===== config.mk =====
export PLATFORM = ihp-sg13g2
export DESIGN_NAME = move_sequencer
export DESIGN_NICKNAME = d
export VERILOG_FILES = /design/src/rtl/move_sequencer.sv
export SDC_FILE = /design/constraint.sdc
export NUM_CORES = 2
export LEC_CHECK = 0
export ABC_CLOCK_PERIOD_IN_PS = 1800
export BUFFER_PORTS_ARGS = -buffer_cell sg13g2_buf_2
export CAP_MARGIN = 20
export CORE_ASPECT_RATIO = 2
export CORE_UTILIZATION = 40
export CTS_CLUSTER_SIZE = 6
export DETAILED_ROUTE_END_ITERATION = 8
export GPL_TIMING_DRIVEN = 0
export PLACE_DENSITY_LB_ADDON = 0.15
export SETUP_SLACK_MARGIN = 0.2
export SLEW_MARGIN = 10
export SYNTH_ARGS = -nofsm -noshare
export SYNTH_HDL_FRONTEND = slang
export SYNTH_SLANG_ARGS = --single-unit
export TNS_END_PERCENT = 100

===== constraint.sdc =====
create_clock -name clk -period 1.8 [get_ports clk]
set_input_delay 0.27 -clock clk [delete_from_list [all_inputs] [get_ports clk]]
set_output_delay 0.27 -clock clk [all_outputs]
set_load 0.01 [all_outputs]

===== src/rtl/move_sequencer.sv =====
// Move command scheduler: buffers moves in a FIFO and hands them to the motion core one at a time.
// Optional watchdog per move: define MOVE_SEQ_TIMEOUT_EN.
module move_sequencer #(
  parameter int          DEPTH          = 8,
  parameter int          ADDR_W         = 3,
  parameter int          GAP_CYCLES     = 4,
  parameter logic [31:0] TIMEOUT_CYCLES = 32'd500_000_000
) (
  input  logic              clk,
  input  logic              reset,
  input  logic              cmd_valid,
  output logic              cmd_ready,
  input  logic [31:0]       cmd_speed,
  input  logic [31:0]       cmd_x,
  input  logic [31:0]       cmd_y,
  input  logic [31:0]       cmd_z,
  input  logic [31:0]       cmd_e0,
  input  logic [31:0]       cmd_e1,
  input  logic              flush,
  input  logic              clear_fault,
  output logic [31:0]       mv_speed,
  output logic [31:0]       mv_x,
  output logic [31:0]       mv_y,
  output logic [31:0]       mv_z,
  output logic [31:0]       mv_e0,
  output logic [31:0]       mv_e1,
  output logic              mv_start,
  input  logic              mv_finish,
  input  logic              mv_error,
  output logic              busy,
  output logic              fault,
  output logic [1:0]        fault_code,
  output logic [ADDR_W:0]   queue_level,
  output logic [31:0]       moves_done
);

  typedef struct packed {
    logic [31:0] speed, x, y, z, e0, e1;
  } move_t;

  typedef enum logic [2:0] {S_IDLE, S_LOAD, S_RUN, S_GAP, S_FAULT} state_t;

  localparam logic [ADDR_W:0] FULL_LVL = (ADDR_W+1)'(DEPTH);
  localparam logic [31:0]     GAP_LAST = 32'(GAP_CYCLES - 1);

  state_t            state, state_nx;
  move_t             mem [DEPTH];
  move_t             cur;
  logic [ADDR_W-1:0] wr_ptr, rd_ptr;
  logic [ADDR_W:0]   count;
  logic [31:0]       gap_cnt;
  logic              push, pop, done, err_hit, to_hit, clr_q;

`ifdef MOVE_SEQ_TIMEOUT_EN
  logic [31:0] wd_cnt;
  always_ff @(posedge clk) begin
    if (reset)                wd_cnt <= '0;
    else if (state == S_LOAD) wd_cnt <= '0;
    else if (state == S_RUN)  wd_cnt <= wd_cnt + 32'd1;
  end
`else
  logic [31:0] unused_timeout;
  assign unused_timeout = TIMEOUT_CYCLES;
`endif

  assign cmd_ready = (count != FULL_LVL) && (state != S_FAULT);
  // flush wins over a same-cycle push
  assign push  = cmd_valid && cmd_ready && !flush;
  assign clr_q = flush || err_hit || to_hit;

  always_ff @(posedge clk) begin
    if (reset) state <= S_IDLE;
    else       state <= state_nx;
  end

  always_comb begin
    state_nx = state;
    pop      = 1'b0;
    done     = 1'b0;
    err_hit  = 1'b0;
    to_hit   = 1'b0;
    case (state)
      S_IDLE:  if (count != '0 && !flush) begin pop = 1'b1; state_nx = S_LOAD; end
      S_LOAD:  state_nx = S_RUN;
      S_RUN: begin
        if (mv_error) begin
          err_hit  = 1'b1;
          state_nx = S_FAULT;
        end else if (mv_finish) begin
          done     = 1'b1;
          state_nx = S_GAP;
        end
`ifdef MOVE_SEQ_TIMEOUT_EN
        else if (wd_cnt == TIMEOUT_CYCLES - 32'd1) begin
          to_hit   = 1'b1;
          state_nx = S_FAULT;
        end
`endif
      end
      // mv_start held low here so every move gives the core a fresh rising edge
      S_GAP:   if (gap_cnt == GAP_LAST) state_nx = S_IDLE;
      S_FAULT: if (clear_fault) state_nx = S_IDLE;
      default: state_nx = S_IDLE;
    endcase
  end

  always_ff @(posedge clk) begin
    if (push) mem[wr_ptr] <= '{cmd_speed, cmd_x, cmd_y, cmd_z, cmd_e0, cmd_e1};
  end

  always_ff @(posedge clk) begin
    if (reset || clr_q) begin
      wr_ptr <= '0;
      rd_ptr <= '0;
      count  <= '0;
    end else begin
      if (push) wr_ptr <= wr_ptr + 1'b1;
      if (pop)  rd_ptr <= rd_ptr + 1'b1;
      case ({push, pop})
        2'b10:   count <= count + 1'b1;
        2'b01:   count <= count - 1'b1;
        default: count <= count;
      endcase
    end
  end

  always_ff @(posedge clk) begin
    if (reset) begin
      cur        <= '0;
      gap_cnt    <= '0;
      moves_done <= '0;
      fault_code <= 2'd0;
    end else begin
      if (pop) cur <= mem[rd_ptr];
      gap_cnt <= (state == S_GAP) ? gap_cnt + 32'd1 : 32'd0;
      if (done) moves_done <= moves_done + 32'd1;
      if (err_hit)                                   fault_code <= 2'd1;
      else if (to_hit)                               fault_code <= 2'd2;
      else if (state == S_FAULT && clear_fault)      fault_code <= 2'd0;
    end
  end

  assign mv_speed    = cur.speed;
  assign mv_x        = cur.x;
  assign mv_y        = cur.y;
  assign mv_z        = cur.z;
  assign mv_e0       = cur.e0;
  assign mv_e1       = cur.e1;
  assign mv_start    = (state == S_RUN);
  assign fault       = (state == S_FAULT);
  assign busy        = (state != S_IDLE) || (count != '0);
  assign queue_level = count;

endmodule

Yosys cells after proc, flatten, opt, wreduce, memory -nomap -nowiden --
Memory sizes are Yosys's and may differ from the RTL's. A register that Yosys moved wholly into a read port is not among the register bits. Index checks and enable logic that the tools add are counted.
Storage, ports and cells: register bits 79, input port bits 199, RAM bits 1536, memories 1, logic and storage cells 64
Memories:
- mem | depth 8, bits a word 192, rd ports 1, clocked after memory_dff 1, write ports 1, RTL line 47 | move_t mem [DEPTH];
Cells by class: reductions and logical operators 17, multiplexer cells 18, $add $sub $neg 6, bitwise gates (word level) 1, eq/ne operators 13
Operator list (number):
- $add 32x1->32 const B | 2
- $eq 32x2->1 const B | 1
- $mux 3 | 5
- $pmux 3 s5 | 1
- $mux 1 | 10
- $pmux 4 s2 | 1
- $add 3x1->3 const B | 2
- $eq 3x2->1 const B | 2
- $ne 2x2->1 const B | 3
- $logic_and 1x1->1 | 5
- $add 4x1->4 const B | 1
- $ne 4x4->1 const B | 1
- $reduce_and 4->1 | 1
- $reduce_bool 2->1 | 2
- $reduce_bool 4->1 | 1
- $reduce_or 2->1 | 2
- $sub 4x1->4 const B | 1
- $eq 3x1->1 const B | 1
- $eq 3x3->1 const B | 1
- $logic_not 3->1 | 1
- $logic_or 1x1->1 | 3
- $ne 3x1->1 const B | 1
- $ne 3x3->1 const B | 1
- $reduce_bool 3->1 | 1
- other kinds (5) | 5

Logic depth before layout (Yosys ltp) --
depth after elaboration 6, mapped depth 10

Worst setup path after synthesis --
OpenSTA, ideal clock, no wires.
path kind register to register, start point register moves_done[5], end point register moves_done[30], buffers on the path 5, arrival time 1.165 ns, setup time 0.128 ns, slack 0.508 ns, period minus slack after synthesis 1.292 ns, data required time 1.672 ns, stages on the path, launching flop included 11, cell sequence dfrbpq_1 -> buf_4 -> and3_2 -> buf_2 -> and2_1 -> buf_4 -> nand4_1 -> buf_4 -> buf_8 -> or3_1 -> a21oi_1
Between the ends: longest elaborated chain between the ends 1
RTL lines:
- from (decl) | RTL line 34 | output logic [31:0] moves_done
- from (signal assigned) | RTL line 136 | if (done) moves_done <= moves_done + 32'd1;
- $add 32x1->32 | RTL line 136
Every way passes these cells. A chain may end at the register's enable or synchronous reset.

Worst setup path in the final report --
start point input port cmd_valid, end point memory mem[3][67] (netlist bit)
Between the ends: longest elaborated chain between the ends 4
RTL lines:
- from (decl) | RTL line 11 | input logic cmd_valid,
- $logic_and 1x1->1 (2 in a row) | RTL line 68 | assign push = cmd_valid && cmd_ready && !flush;
- $mux 1 | RTL line 108 | if (push) mem[wr_ptr] <= '{cmd_speed, cmd_x, cmd_y, cmd_z, cmd_e0, cmd_e1};
- $mux 1 (implied by the code) | RTL line 108
- to (decl) | RTL line 47
Every way passes these cells.

==> out/metrics.cfg <==
[floorplanning]
die_y_um = 898
initial_core_util_pct = 40.1
rows = 228
io_pins = 433
core_um2 = 371000
dieArea_um2 = 419000
nWellTaps = 0
die_w_um = 467

[placement]
gp_congestion = 0.506
io_buffers = 237
place_ws_ns = -0.807
dpl.hpwl_um = 269000

[clock_tree]
clockRootBuffer = buf_16
cts-buffers-inserted = 374
clk_latency_ns = 0.46
cts_tree = done
h-tree-depth = 6
clockBufferDepth = 4
cts.sinks = 1806
clkTransAtPathRegs_ns = 0.02

[sta]
worstMarginPinSlew_ns = 0.547
hold_viol_final = 0
whs_ns = 0.312
drv_fanout = 0
setup_viol = 0
fin_skew_ns = 0.0232
rsz0062_at_grt = true
max_freq_ghz = 0.575
fin_crit_sh_pct = 96.6
period_needed_ns = 1.74
fin_ws_ns = 0.0604
slew_headroom_pct = 78.2
slew_viol_final = 0

[routing]
ant_nets = 0
viasPerCell = 5.97
num_vias = 51500
routedWlPerCell_um = 40.9
dr.pass1.iters = 5
drtIter0Drc = 2383
wl_um = 353000
drcViolationCount = 0

[critical_path]
critPathCaptureType = flop
crit_top_cell = buf_16
crit_family = buffers and inverters
critPathMaxStageDelay_ns = 0.38
arrival_ns = 2.08
crit_chain = dlygate4sd3_1 -> buf_2 -> nor2b_1 -> buf_4 -> nand4_1 -> buf_2 -> buf_16 -> buf_16 -> buf_8 -> buf_16 -> buf_16 -> buf_16 -> buf_16 -> mux2_1
critPathMaxFanout = 8
path_class = in -> reg
crit_path_start_kind = primary input
path_buf_inv = 11
slowest_stage = dlygate4sd3_1
worstPathRequired_ns = 2.14

[logic_synthesis]
synthMostInstantiatedCell = dfrbpq_1
netlist_area_um2 = 149000
ys_types = 40
synth_area_leaders = dfrbpq_1 (59%), mux2_1 (19%), mux4_1 (9.8%)
ys_seq_area_share_pct = 59.3
ys_warn_count = 1
ys_ff_latch = 1806
post-synth-top-area-fraction_pct = 59.3
synthTopCellsByCount = dfrbpq_1 (1806), mux2_1 (1537), o21ai_1 (403), mux4_1 (384), buf_1 (349)
synth_flop_cell = dfrbpq_1
yosysTopAreaCell = dfrbpq_1
netlist_instances = 5507
avgSynthCellArea_um2 = 27.1

[global_route]
antenna_found_initial = 16
grt.total_usage_pct = 10.6
grt_max_degree = 9
grt_pass1_wl_um = 494000
grt_overflow_total = 0
first_global_vias = 55300

[pwr]
switchingPower_uw = 18100
leakagePower_uw = 12.6
intPower_uw = 93100
p_comb_share_pct = 5.8
pwr-share-clk_pct = 41.4
seqPwrFrac_pct = 52.8
switching_share_pct = 16.3
power_density_nw_per_um2 = 565
ir_drop_v = 0.0304

[finish]
seqCellArea_um2 = 88500
multi_input_area_um2 = 53100
drive_gt1_share_pct = 16.0
final_nets = 8812
n_fill_cell = 18800
syn_to_final_growth_pct = 32.0

[min_path]
hold_class = reg -> reg

[job]
drv_cap = 0

[status]
status = finished clean

-- worst register-to-register path, stage delays in order (launching register included) --
cell      delay, ns
dfrbpq_2       0.19
buf_16         0.08
buf_16         0.07
nor2_2         0.12
a21oi_2        0.12
buf_1          0.10
buf_1          0.08
nand2_2        0.07
buf_8          0.09
buf_16         0.08
buf_4          0.11
buf_1          0.29
mux2_1         0.24
-- cells by family (layout without fill, tap and decap cells) --
kind of cell              Yosys count  count (layout)  synth area share [%]
other                               2            1810               0.00974
xor gates and xnor gates           54              54                 0.526
DFF                              1806            1806                  59.3
AOI/OAI and AO/OA                 625             625                  3.84
buffers and inverters             673            1991                  5.09
and+or+nand+nor                   426             426                  2.67
muxes                            1921            1921                  28.5
-- metal layers --
metal   share of wire (%)  wire, um  up-vias  global-route usage [%]
Metal3                 39    137000      585                    14.9
Metal2                 60    210000    24600                    28.3
Metal4                1.7      5940       22                   0.242
Metal1                  -         -    26300                       -
Metal5              0.032       112        -                       0
-- layout make-up --
| class | count | area share [%] |
|---|---|---|
| clock buffer | 393 | 9.06 |
| antenna | 3 | 0.00830 |
| buffer | 655 | 5.03 |
| tie | 1807 | 6.66 |
| inverter | 18 | 0.0526 |
| timing repair buffer | 925 | 7.25 |
| multi-input combinational | 3026 | 27.0 |
| sequential | 1806 | 45.0 |
-- worst paths after layout --
path	start	end	slack [ns]	cells after the start
max	cmd_valid	mem[3][67]	0.06	14
min	mem[6][127]	mem[6][127]	0.31	1
max reg2reg	state[0]	mem[6][59]	0.06	12
min reg2reg	mem[6][127]	mem[6][127]	0.31	1
-- registers in the layout, indices dropped and copies added, names as in the netlist --
name	cells
mv_y	32
moves_done	32
rd_ptr	3
state	3
mv_e0	32
mv_speed	32
fault_code	1
mv_e1	32
mem	1536
mv_z	32
wr_ptr	3
gap_cnt	32
queue_level	4
mv_x	32
-- cells in the final DEF (no fill, tap or decap), types with 63 or more instances in the layout --
cell           Yosys  routed
buf_2             90     420
tiehi              1    1806
buf_1            349     441
o21ai_1          403     403
mux4_1           384     384
dfrbpq_1        1806    1799
nand2b_1         195     194
dlygate4sd3_1      0     201
nor2_1            66      63
a21oi_1          212     200
buf_8             59     203
buf_4            142     169
buf_16            15     539
mux2_1          1537    1537
-- stage by stage --
stage	power (uW)	setup TNS, ns	instances	util [%]	instance area, um2
after floorplan	62800	0	7312	-	162000
after global routing	114000	-3.69	8631	53.0	197000
after detailed placement	64700	-430.93	7892	44.9	167000
final	111000	0	8633	53.0	197000
after global placement	64400	-11.59	7549	44.2	164000
after CTS	111000	0	8527	51.4	191000
-- power by group through the flow --
stage	combinational (uW)	sequential [uW]	clock, uW
after floorplan	3910	58900	0
final	6440	58700	46000
after global placement	5320	59000	0
after global routing	7000	58900	47800
after CTS	6140	58700	46200
after detailed placement	5550	59100	0
-- what timing repair did --
item	CTS	global route
setup endpoints to repair	1708	1539
hold buffers	201	0
cloned	0	0
pin swaps	15	30
resized for setup	471	539
setup buffers	41	103
hold endpoints to repair	1554	0
No activity file was read; power rests on OpenSTA's default activity.
